<file path="config.mk">
export PLATFORM = ihp-sg13g2
export DESIGN_NAME = input_command_queue
export DESIGN_NICKNAME = d
export VERILOG_FILES = /design/src/rtl/tetris_input_pkg.sv /design/src/rtl/cmd_fifo.sv /design/src/rtl/input_command_queue.sv
export SDC_FILE = /design/constraint.sdc
export NUM_CORES = 1
export LEC_CHECK = 0
export ABC_AREA = 1
export BUFFER_PORTS_ARGS = -buffer_cell sg13g2_buf_2
export CORE_MARGIN = 20
export CORE_UTILIZATION = 52
export CTS_CLUSTER_DIAMETER = 60
export DETAILED_ROUTE_END_ITERATION = 16
export GPL_TIMING_DRIVEN = 0
export HOLD_SLACK_MARGIN = 0.06
export PLACE_DENSITY = 0.76
export REMOVE_ABC_BUFFERS = 1
export SLEW_MARGIN = 40
export SYNTH_ARGS = -nofsm -noshare
export SYNTH_HDL_FRONTEND = slang
export SYNTH_SLANG_ARGS = --single-unit
</file>
<file path="constraint.sdc">
create_clock -name clk -period 1 [get_ports clk]
set_input_delay 0.15 -clock clk [delete_from_list [all_inputs] [get_ports clk]]
set_output_delay 0.15 -clock clk [all_outputs]
set_load 0.01 [all_outputs]
</file>
<file path="src/rtl/tetris_input_pkg.sv">
// Shared constants for the NES input path: button codes, queue command encoding, DAS defaults.
// Read by input_command_queue, which builds auto-repeat only when INPUT_DAS_EN is defined.
package tetris_input_pkg;

   localparam logic [3:0] BtnNone   = 4'd0;
   localparam logic [3:0] BtnA      = 4'd1;
   localparam logic [3:0] BtnB      = 4'd2;
   localparam logic [3:0] BtnSelect = 4'd3;
   localparam logic [3:0] BtnStart  = 4'd4;
   localparam logic [3:0] BtnUp     = 4'd5;
   localparam logic [3:0] BtnDown   = 4'd6;
   localparam logic [3:0] BtnLeft   = 4'd7;
   localparam logic [3:0] BtnRight  = 4'd8;

   typedef enum logic [2:0] {
      CmdMoveL    = 3'd0,
      CmdMoveR    = 3'd1,
      CmdSoftDrop = 3'd2,
      CmdHardDrop = 3'd3,
      CmdRotCw    = 3'd4,
      CmdRotCcw   = 3'd5,
      CmdPause    = 3'd6,
      CmdSwap     = 3'd7
   } cmd_e;

   localparam int unsigned DasDelayDefault = 16;
   localparam int unsigned DasRateDefault  = 6;

   function automatic logic is_legal_code(input logic [3:0] code);
      return (code != BtnNone) && (code <= BtnRight);
   endfunction

   function automatic cmd_e map_button(input logic [3:0] code);
      case (code)
         BtnLeft:   return CmdMoveL;
         BtnRight:  return CmdMoveR;
         BtnDown:   return CmdSoftDrop;
         BtnUp:     return CmdHardDrop;
         BtnA:      return CmdRotCw;
         BtnB:      return CmdRotCcw;
         BtnStart:  return CmdPause;
         BtnSelect: return CmdSwap;
         default:   return CmdMoveL;
      endcase
   endfunction

   function automatic logic is_repeatable(input cmd_e c);
      return (c == CmdMoveL) || (c == CmdMoveR) || (c == CmdSoftDrop);
   endfunction

endpackage

</file>
<file path="src/rtl/cmd_fifo.sv">
// Power-of-two circular command FIFO; a pop frees a slot for a push in the same cycle.
// Reads return zero while empty so the head bus is quiet when nothing is queued.
module cmd_fifo #(
   parameter int unsigned DEPTH = 4,
   parameter int unsigned WIDTH = 3,
   localparam int unsigned PtrW = $clog2(DEPTH),
   localparam int unsigned CntW = $clog2(DEPTH) + 1
) (
   input  logic             clk,
   input  logic             rst_n,
   input  logic             push,
   input  logic [WIDTH-1:0] wdata,
   input  logic             pop,
   output logic [WIDTH-1:0] rdata,
   output logic             full,
   output logic             empty,
   output logic [CntW-1:0]  count
);

   logic [WIDTH-1:0] mem_q [DEPTH];
   logic [PtrW-1:0]  wr_ptr_q, rd_ptr_q;
   logic [CntW-1:0]  count_q;
   logic             do_push, do_pop;

   assign empty   = (count_q == '0);
   assign full    = (count_q == CntW'(DEPTH));
   assign do_pop  = pop && !empty;
   assign do_push = push && (!full || do_pop);
   assign count   = count_q;
   assign rdata   = empty ? '0 : mem_q[rd_ptr_q];

   always_ff @(posedge clk or negedge rst_n) begin
      if (!rst_n) begin
         wr_ptr_q <= '0;
         rd_ptr_q <= '0;
         count_q  <= '0;
         for (int i = 0; i < int'(DEPTH); i++) mem_q[i] <= '0;
      end else begin
         if (do_push) begin
            mem_q[wr_ptr_q] <= wdata;
            wr_ptr_q        <= wr_ptr_q + PtrW'(1);
         end
         if (do_pop) rd_ptr_q <= rd_ptr_q + PtrW'(1);
         if (do_push && !do_pop)      count_q <= count_q + CntW'(1);
         else if (do_pop && !do_push) count_q <= count_q - CntW'(1);
      end
   end

endmodule

</file>
<file path="src/rtl/input_command_queue.sv">
// Per-frame button sampling, press/hold detection and command queueing for the grid controller.
// Define INPUT_DAS_EN to build delayed auto-shift repeats for held move/soft-drop buttons.
module input_command_queue
   import tetris_input_pkg::*;
#(
   parameter int unsigned FIFO_DEPTH = 4,
   parameter int unsigned DAS_DELAY  = DasDelayDefault,
   parameter int unsigned DAS_RATE   = DasRateDefault
) (
   input  logic                        clk,
   input  logic                        reset,
   input  logic [3:0]                  button_code,
   input  logic                        frame_tick,
   output logic                        cmd_valid,
   output logic [2:0]                  cmd,
   input  logic                        cmd_ready,
   output logic [$clog2(FIFO_DEPTH):0] cmd_count,
   output logic                        overflow
);

   if (!((FIFO_DEPTH >= 2) && ((FIFO_DEPTH & (FIFO_DEPTH - 1)) == 0) && (DAS_DELAY > 0) &&
         (DAS_RATE > 0) && (DAS_DELAY + DAS_RATE <= 63))) begin : g_param_check
      $error("input_command_queue: illegal parameter set");
   end

   logic [3:0] frame_code_q, prev_code_q;
   logic       code_legal, press, push, pop, full, empty, overflow_q, repeat_push;
   cmd_e       frame_cmd;

   assign code_legal = is_legal_code(button_code);
   assign frame_cmd  = map_button(frame_code_q);
   assign press      = frame_tick && (frame_code_q != BtnNone) && (frame_code_q != prev_code_q);
   assign push       = press || repeat_push;
   assign pop        = cmd_valid && cmd_ready;
   assign cmd_valid  = !empty;
   assign overflow   = overflow_q;

   // A code seen in the tick cycle seeds the next frame rather than the one being closed.
   always_ff @(posedge clk or negedge reset) begin
      if (!reset) begin
         frame_code_q <= BtnNone;
         prev_code_q  <= BtnNone;
      end else if (frame_tick) begin
         prev_code_q  <= frame_code_q;
         frame_code_q <= code_legal ? button_code : BtnNone;
      end else if (code_legal) begin
         frame_code_q <= button_code;
      end
   end

   always_ff @(posedge clk or negedge reset) begin
      if (!reset) overflow_q <= 1'b0;
      else if (push && full && !pop) overflow_q <= 1'b1;
   end

`ifdef INPUT_DAS_EN
   logic [5:0] hold_cnt_q, hold_cnt_d, hold_inc;
   logic       held;

   assign held     = frame_tick && (frame_code_q != BtnNone) && (frame_code_q == prev_code_q);
   assign hold_inc = (hold_cnt_q == 6'd63) ? hold_cnt_q : hold_cnt_q + 6'd1;

   // After the first repeat the counter rewinds to DAS_DELAY so the rate period recurs forever.
   always_comb begin
      hold_cnt_d  = hold_cnt_q;
      repeat_push = 1'b0;
      if (held) begin
         hold_cnt_d = hold_inc;
         if (is_repeatable(frame_cmd)) begin
            if (hold_inc == 6'(DAS_DELAY)) begin
               repeat_push = 1'b1;
            end else if (hold_inc == 6'(DAS_DELAY + DAS_RATE)) begin
               repeat_push = 1'b1;
               hold_cnt_d  = 6'(DAS_DELAY);
            end
         end
      end else if (frame_tick) begin
         hold_cnt_d = '0;
      end
   end

   always_ff @(posedge clk or negedge reset) begin
      if (!reset) hold_cnt_q <= '0;
      else        hold_cnt_q <= hold_cnt_d;
   end
`else
   assign repeat_push = 1'b0;
`endif

   cmd_fifo #(
      .DEPTH (FIFO_DEPTH),
      .WIDTH (3)
   ) u_cmd_fifo (
      .clk   (clk),
      .rst_n (reset),
      .push  (push),
      .wdata (frame_cmd),
      .pop   (pop),
      .rdata (cmd),
      .full  (full),
      .empty (empty),
      .count (cmd_count)
   );

endmodule

</file>
## Word level (Yosys, flattened, before mapping)

Memory sizes are Yosys's and may differ from the RTL's.
Index checks and enable logic that the tools add are counted.

- Bits in registers: 28
- ROM bits: 48
- Input bits: 8
- Output and inout bits: 8
- Logic and storage cells: 57
- Memories kept: 1

Memories:

| memory | words | bits a word | read ports | clocked after memory_dff | wr ports | line | RTL |
|---|---|---|---|---|---|---|---|
| (no name shown) | 16 | 3 | 1 | 0 | 0 | tetris_input_pkg.sv:34 | `case (code)` |

- $add $sub $neg: 4
- Order comparisons: 4
- Equality and inequality tests: 2
- Multiplexer cells: 12
- Bitwise operators: 2
- Reduce and logical (&&, ||, !) cells: 22

Operators with widths:

| cell | number |
|---|---|
| 3-bit two-way mux | 6 |
| 12-bit bitwise mux | 1 |
| 4-bit two-way mux | 3 |
| 1-bit logical AND | 11 |
| 4-bit nonzero test | 2 |
| 3-bit binary-select mux with 2-bit select | 1 |
| 3-bit demux with 2-bit select | 1 |
| 3-bit greater-or-equal comparator, second input constant | 2 |
| 2-bit inverter with 3-bit output | 2 |
| 1-bit zero test | 5 |
| 2-bit by 1-bit adder with 2-bit output, second input constant | 2 |
| 4-bit less-or-equal comparator, second input constant | 1 |
| 4-bit != test | 1 |
| 2-bit nonzero test | 2 |
| 3-bit by 1-bit adder with 3-bit output, second input constant | 1 |
| 3-bit == test, second input constant | 1 |
| 3-bit zero test | 1 |
| 3-bit by 1-bit less-than comparator with 1-bit output, second input constant | 1 |
| 3-bit by 1-bit subtractor with 3-bit output, second input constant | 1 |
| 1-bit logical OR | 1 |

## Longest topological paths before layout

Gate-level depths: netlist of the first run.

- Depth in word-level cells: 10
- Mapped depth: 11
- Gate-level depth less buffers: 11

## Cells and area by module

Synthesis of the first run repeated with hierarchy kept, for this count alone.

- Cells, all modules: 173
- Area, all modules: 2630.8 µm²

By module, submodules not included:

| module | instances | cells an instance | area an instance (µm²) |
|---|---|---|---|
| cmd_fifo | 1 | 109 | 1707.4 |
| input_command_queue | 1 | 64 | 923.5 |

## Least setup slack after synthesis of the first run

Ideal clock, no wire load.

- Kind: reg-to-reg
- Start point: register frame_code_q[2]
- End point: register u_cmd_fifo.mem_q[9] (netlist bit)
- Data arrival time: 0.964 ns
- Path slack: -0.086 ns
- Stages on the path, launching flop included: 10
- Buffers on the path: 0
- Path through: dfrbpq_1 -> xnor2_1 -> nand2_1 -> nor2_2 -> nor3_2 -> inv_2 -> nor2_1 -> inv_1 -> nor2_2 -> mux2_1

- Longest elaborated chain between the ends: 4
- Elaborated cells on any way between the ends: 7
- Classes of those cells: eq/ne: 1; mux: 1; reduce/logical: 4; memory: 1

RTL lines:

| what | line | RTL |
|---|---|---|
| start: declaration | input_command_queue.sv:26 | `logic [3:0] frame_code_q, prev_code_q;` |
| start signal: assignment | input_command_queue.sv:41 | `frame_code_q <= BtnNone;` |
| start signal: assignment | input_command_queue.sv:45 | `frame_code_q <= code_legal ? button_code : BtnNone;` |
| start signal: assignment | input_command_queue.sv:47 | `frame_code_q <= button_code;` |
| branches (longest 4 deep; another with memory read 16 x 3 bit) | n/a |  |
| end signal: indexed assignment | cmd_fifo.sv:40 | `mem_q[wr_ptr_q] <= wdata;` |
| end: declaration | cmd_fifo.sv:20 | `logic [WIDTH-1:0] mem_q [DEPTH];` |

Several ways; the timed one is not identified.
A chain may end at the register's enable or synchronous reset.

## Final worst setup path of the first run

- Start point: register frame_code_q[2]
- End point: register u_cmd_fifo.count_q[2], in the netlist u_cmd_fifo.count[2]

- Longest elaborated chain between the ends: 7
- Elaborated cells on any way between the ends: 10
- Classes of those cells: eq/ne: 1; mux: 1; reduce/logical: 8

RTL lines:

| what | line | RTL |
|---|---|---|
| 4-bit nonzero test | input_command_queue.sv:32 | `assign press = frame_tick && (frame_code_q != BtnNone) && (frame_code_q != prev_code_q);` |
| 1-bit logical AND | input_command_queue.sv:32 |  |
| 1-bit logical AND * | input_command_queue.sv:32 |  |
| 1-bit logical AND * | cmd_fifo.sv:28 | `assign do_push = push && (!full \|\| do_pop);` |
| 1-bit zero test | cmd_fifo.sv:45 | `else if (do_pop && !do_push) count_q <= count_q - CntW'(1);` |
| 1-bit logical AND | cmd_fifo.sv:45 |  |
| 2-bit nonzero test (no source line) | n/a |  |
| end signal: assignment | cmd_fifo.sv:44 | `if (do_push && !do_pop) count_q <= count_q + CntW'(1);` |
| end signal: assignment | cmd_fifo.sv:45 |  |
| end: declaration | cmd_fifo.sv:22 | `logic [CntW-1:0] count_q;` |

Every way passes the cells marked *; elsewhere a longest branch is shown, timed or not.

==> results.json, run 1 <==
{
  "outcome": "finished with violations",
  "violations": "negative setup slack",
  "grt_pass1_wl_um": 7416,
  "htreeDepth": 2,
  "arrival_ps": 1270,
  "tritoncts": "built",
  "regArea_um2": 1386,
  "die-area_um2": 12270,
  "fp.dieW_um": 110.8,
  "worst-slew-pin-transition_ps": 227.3,
  "drt-initial-drc-count": 70,
  "critPathMaxStageDelay_ps": 210,
  "critPathSlowestCell": "dfrbpq_2",
  "synth_comb_area_leader": "simple AND/OR/NAND/NOR gates",
  "reg2reg_slack_ps": -200,
  "power_density_nw_per_um2": 1269,
  "max_cap_violations": 0,
  "drv_fanout": 0,
  "multiInputGateArea_um2": 1187,
  "synth_xor_area_frac": 0.05014,
  "p_int_mw": 2.857,
  "seqPwrFrac": 0.572,
  "synthCells": 164,
  "clkPwrFrac": 0.101,
  "reg2reg_from": "frame_code_q[2]",
  "finalHoldViolCount": 0,
  "yosysMostFrequentCell": "dfrbpq_1",
  "ys_ff_latch": 28,
  "fillerInstances": 239,
  "cp-start-kind": "register",
  "antenna_found_initial": 0,
  "fin_skew_ps": 4.160,
  "globalRouteOverflowTotal": 0,
  "min_period_ps": 1202,
  "synth_compound_gate_area_share": 0.1469,
  "antenna_left": 0,
  "whs_path_depth": 2,
  "first_global_vias": 1212,
  "ff2ff_path_depth": 10,
  "worstSetupStartpoint": "frame_code_q[2]",
  "power_mw": 4.006,
  "fin_crit_sh": 1.202,
  "tap_cells": 0,
  "core_um2": 4801,
  "wl_per_cell_um": 22.27,
  "drc": 0,
  "synthMuxAreaShare": 0.02786,
  "p_comb_frac": 0.326,
  "synth_cell_types": 22,
  "initial_core_util": 0.5427,
  "rr_endpoint": "u_cmd_fifo.count[2]",
  "maxSlewHeadroom": 0.9093,
  "drt-total-wl_um": 4787,
  "drt_pass1_iterations": 4,
  "syn_area_per_cell_um2": 15.89,
  "crit_path_end_kind": "register",
  "ir_drop_mv": 12.44,
  "final_core_util": 0.6576,
  "path_max_fanout": 4,
  "track_usage": 0.05503,
  "p_sw_frac": 0.2867,
  "switchingPower_mw": 1.148,
  "synthSimpleGateAreaFrac": 0.1985,
  "clockBufferDepth": 2,
  "ys_top_cells_by_count": "dfrbpq_1 (28), a21oi_1 (20), inv_1 (20), nand2_1 (20), o21ai_1 (18)",
  "die_h_um": 110.8,
  "clk_pin_slew_worst_paths_ps": 50,
  "critical_path_class": "register to register",
  "routabilityCongestion": 0.4938,
  "diodes": 0,
  "layout-drive-gt1-share": 0.3163,
  "clock_sinks": 28,
  "dp_hpwl_um": 3323,
  "worstHoldPathType": "primary input to register",
  "io_pins": 16,
  "fin_ws_ps": -201.9,
  "worstSkewPairLatency_ps": 190,
  "tns_ps": -1726,
  "vias": 1250,
  "setup_viol": 17,
  "synth.yosys.warnings": 1,
  "grt_start_max_net_pins": 9,
  "ys.flop_type": "dfrbpq_1",
  "syn_area_um2": 2605,
  "post_drt_via_cell_ratio": 5.814,
  "critPathCapture": "u_cmd_fifo.count[2]",
  "netlist_top_cells_area": "dfrbpq_1 (53%), a21oi_1 (7.0%), o21ai_1 (6.3%), nand2_1 (5.6%), xnor2_1 (4.5%)",
  "synth_top_area_frac": 0.5265,
  "crit_required_ps": 1070,
  "num-nets-final": 225,
  "post-place-cells": 183,
  "fmax_mhz": 832.0,
  "port_buffers": 15,
  "drv_slew": 0,
  "rsz0062_at_grt": "yes",
  "path_cells": "nor3_2 > nand2_2 > nand2_2 > nor3_2 > nand3_1 > a21oi_2 > nand2_2 > nand2_2 > nor2_2 > nor2b_1",
  "final_cells": 215,
  "power.leakage_nw": 121.4,
  "area_delta_synth_final_pct": 21.17,
  "numCtsBuffers": 5,
  "clock-root-buffer": "buf_4",
  "core.rowCount": 18,
  "synth_top_cell_by_area": "dfrbpq_1",
  "cpMostUsedCell": "nand2_2",
  "synth_seq_area_share": 0.5265
}
## layout by cell type (no fill, tap or decap)
cell	n
a21oi_1	14
a22oi_1	1
inv_4	2
o21ai_1	18
mux2_1	4
buf_1	28
nand2_2	8
xor2_1	1
inv_1	17
nor2_1	6
a21o_1	1
nand2b_1	3
nand2_1	17
dfrbpq_2	8
dfrbpq_1	20
nor3_2	5
or3_1	1
a21oi_2	7
inv_2	3
buf_2	19
nor2b_1	1
buf_4	5
nand3_1	7
nor2_2	11
xnor2_1	8
## state kept, by name, summed over array words and instances, names as in the netlist
register and count:
u_cmd_fifo.mem_q 12, frame_code_q 4, prev_code_q 4, u_cmd_fifo.count 3
u_cmd_fifo.rd_ptr_q 2, u_cmd_fifo.wr_ptr_q 2, overflow 1
## cells by family after synthesis
family | count (synthesis)
DFF | 28
buffers and inverters | 23
and+or+nand+nor | 59
xor gates and xnor gates | 9
AOI/OAI and AO/OA | 41
muxes | 4
## power by group through the flow
stage / logic [mW] / registers (mW) / clock network, mW
2_1_floorplan: 0.696 / 2.25 / 0
3_3_place_gp: 0.994 / 2.27 / 0
3_5_place_dp: 1.05 / 2.29 / 0
4_1_cts: 1.14 / 2.28 / 0.419
5_1_grt: 1.44 / 2.32 / 0.454
6_report: 1.31 / 2.29 / 0.406
## layer usage
layer,wire length [µm],vias to the layer above,track usage,share of wire
Metal2,2864,545,0.1565,0.60
Metal3,1728,38,0.07361,0.36
Metal5,0,-,0,0
Metal1,-,667,-,-
Metal4,194,0,0.001581,0.041
## worst max-delay path: cells and delay by family (launching register included)
family	cells	cell delay, ps
AO/OA/AOI/OAI	1	120
AND/OR/NAND/NOR	9	760
flip-flops	1	210
## how the worst min path moves through the flow
stage / from / end / slack [ps]
after floorplan: frame_tick / prev_code_q[0] / 220
after global placement: overflow / overflow / 270
after detailed placement: u_cmd_fifo.mem_q[7] / u_cmd_fifo.mem_q[7] / 280
after CTS: frame_tick / prev_code_q[2] / 110
after global routing: frame_tick / prev_code_q[2] / 110
final: frame_tick / prev_code_q[2] / 110
## timing repair
action | in CTS | in global routing
setup endpoints to repair | 19 | 19
resized for setup | 15 | 19
pin swaps | 13 | 9
hold buffers | 0 | 0
setup buffers | 17 | 10
## stage by stage
stage	hold WS [ps]	cell area, µm²	worst slack (ps)
finish	112.4	3157	-201.9
global route	110.4	3157	-314.4
CTS	106.9	3003	-149.9
detailed placement	281.4	2771	-311.3
global placement	274.7	2734	-194.1
floorplan	221.9	2598	-85.91
## area by class of cell
cell class,instances,share of cell area
multi-input combinational,113,0.3759
inverter,22,0.04310
sequential,28,0.4391
timing repair buffer,47,0.1190
clock buffer,5,0.02299
Power figures use the tool's default switching activity.
==> run 2: changes to the inputs <==
GPL_TIMING_DRIVEN = not set   (was 0)
==> run 2 against run 1 <==
Effect of this change: the flow still finishes with violations (negative setup slack); utilization is 0.34 points lower; die area unchanged; worst hold slack improved by 17 ps; register-to-register slack barely moved; non-clock buffer count is 7 higher.
==> results.json, run 2 (same netlist as run 1, synthesis figures left out) <==
{
  "outcome": "finished with violations",
  "worstHoldPathType": "primary input to register",
  "vias": 1266,
  "post_drt_via_cell_ratio": 5.703,
  "track_usage": 0.05621,
  "path_max_fanout": 5,
  "area_delta_synth_final_pct": 20.54,
  "fillerInstances": 260,
  "wl_per_cell_um": 21.24,
  "numCtsBuffers": 5,
  "critical_path_class": "register to register",
  "power_mw": 3.932,
  "top_register": "u_cmd_fifo.mem_q",
  "rsz0062_at_grt": "yes",
  "finalHoldViolCount": 0,
  "placed_area_um2": 2983,
  "grt_pass1_wl_um": 7617,
  "drt-initial-drc-count": 88,
  "core_um2": 4801,
  "largestRegisters": "u_cmd_fifo.mem_q: 12 flops, frame_code_q: 4 flops, prev_code_q: 4 flops",
  "cp-start-kind": "register",
  "die-area_um2": 12270,
  "tap_cells": 0,
  "crit_path_end_kind": "register",
  "dp_hpwl_um": 3670,
  "fp.dieW_um": 110.8,
  "power.leakage_nw": 117.5,
  "max_cap_violations": 0,
  "grt_start_max_net_pins": 9,
  "num-nets-final": 232,
  "drv_fanout": 0,
  "min_period_ps": 1196,
  "crit_required_ps": 1070,
  "ir_drop_mv": 11.65,
  "final_common_cell": "buf_1",
  "clock_sinks": 28,
  "worstSkewPairLatency_ps": 200,
  "clk_pin_slew_worst_paths_ps": 50,
  "worst-slew-pin-transition_ps": 230.5,
  "globalRouteOverflowTotal": 0,
  "core.rowCount": 18,
  "pre_cts_ws_ps": -173.0,
  "htreeDepth": 2,
  "violations": "negative setup slack",
  "largest_register_ff_count": 12,
  "tritoncts": "built",
  "antenna_found_initial": 0,
  "routabilityCongestion": 0.5040,
  "most-common-layout-cells": "buf_1 (34), dfrbpq_1 (25), buf_2 (20), inv_1 (19), a21oi_1 (19)",
  "layout-drive-gt1-share": 0.2387,
  "antenna_left": 0,
  "initial_core_util": 0.5427,
  "port_buffers": 15,
  "drv_slew": 0,
  "power_density_nw_per_um2": 1252,
  "fin_ws_ps": -195.9,
  "fmax_mhz": 836.2,
  "setup_viol": 18,
  "die_h_um": 110.8,
  "fin_skew_ps": 3.840,
  "clock-root-buffer": "buf_4",
  "drt_pass1_iterations": 4,
  "design_area_um2": 3141,
  "maxSlewHeadroom": 0.9081,
  "arrival_ps": 1270,
  "drc": 0,
  "drt-total-wl_um": 4716,
  "first_global_vias": 1257,
  "diodes": 0,
  "fin_crit_sh": 1.196,
  "clockBufferDepth": 2,
  "io_pins": 16
}
-- run 2: final cells by class --
type                    count  area (µm²)  area share
flip-flops and latches     28        1377      0.4385
multi-input cells         113        1138      0.3622
repair buffers             54       428.2      0.1363
inverters                  22       125.2     0.03986
clock buffers               5       72.58     0.02311
-- run 2: critical path, stage by stage (launching register included) --
cell and delay, ps:
dfrbpq_2 200, buf_2 80, inv_2 30, nand2_2 40, nand2_2 50, nor3_2 170, buf_1 120, nand2_2 50
nand2_1 50, o21ai_1 90, nor2_1 100, nor2_2 50, nor2b_1 50
-- run 2: routing by layer --
layer / wire, µm / global-route usage
Metal5: 0 / 0
Metal4: 119 / 0
Metal2: 2798 / 0.1569
Metal3: 1798 / 0.07859
-- run 2: repair_timing --
item                                    in CTS  in global routing
setup buffers                                3                  2
gates resized for setup                      8                  9
pin swaps                                    7                  7
endpoints found under the setup margin      19                 20
hold buffers                                 0                  0
-- run 2: stage by stage --
stage	TNS [ps]	std cells	utilization	hold slack, ps
floorplan	-426.3	163	-	221.9
global placement	-1075	212	0.6213	278.8
detailed placement	-1848	212	0.6213	285.2
CTS	-1948	220	0.6455	119.9
global route	-3291	222	0.6542	117.1
finish	-1809	222	0.6542	129.6
-- run 2: worst paths after layout --
path                                 start  cells after the start  slack (ps)                     end
setup / recovery           frame_code_q[3]                     12        -200     u_cmd_fifo.count[2]
min in group asynchronous            reset                      1         190                overflow
hold reg to reg                   overflow                      1         300                overflow
max in group asynchronous            reset                      2         520  u_cmd_fifo.rd_ptr_q[1]
hold / removal              button_code[1]                      3         130         frame_code_q[1]
setup reg to reg           frame_code_q[3]                     12        -200     u_cmd_fifo.count[2]
-- run 2: where the power goes --
group	total, mW	internal, mW	switching, mW
combinational	1.28	0.565	0.715
sequential	2.24	2.07	0.167
clock	0.413	0.185	0.228
total	3.93	2.82	1.11
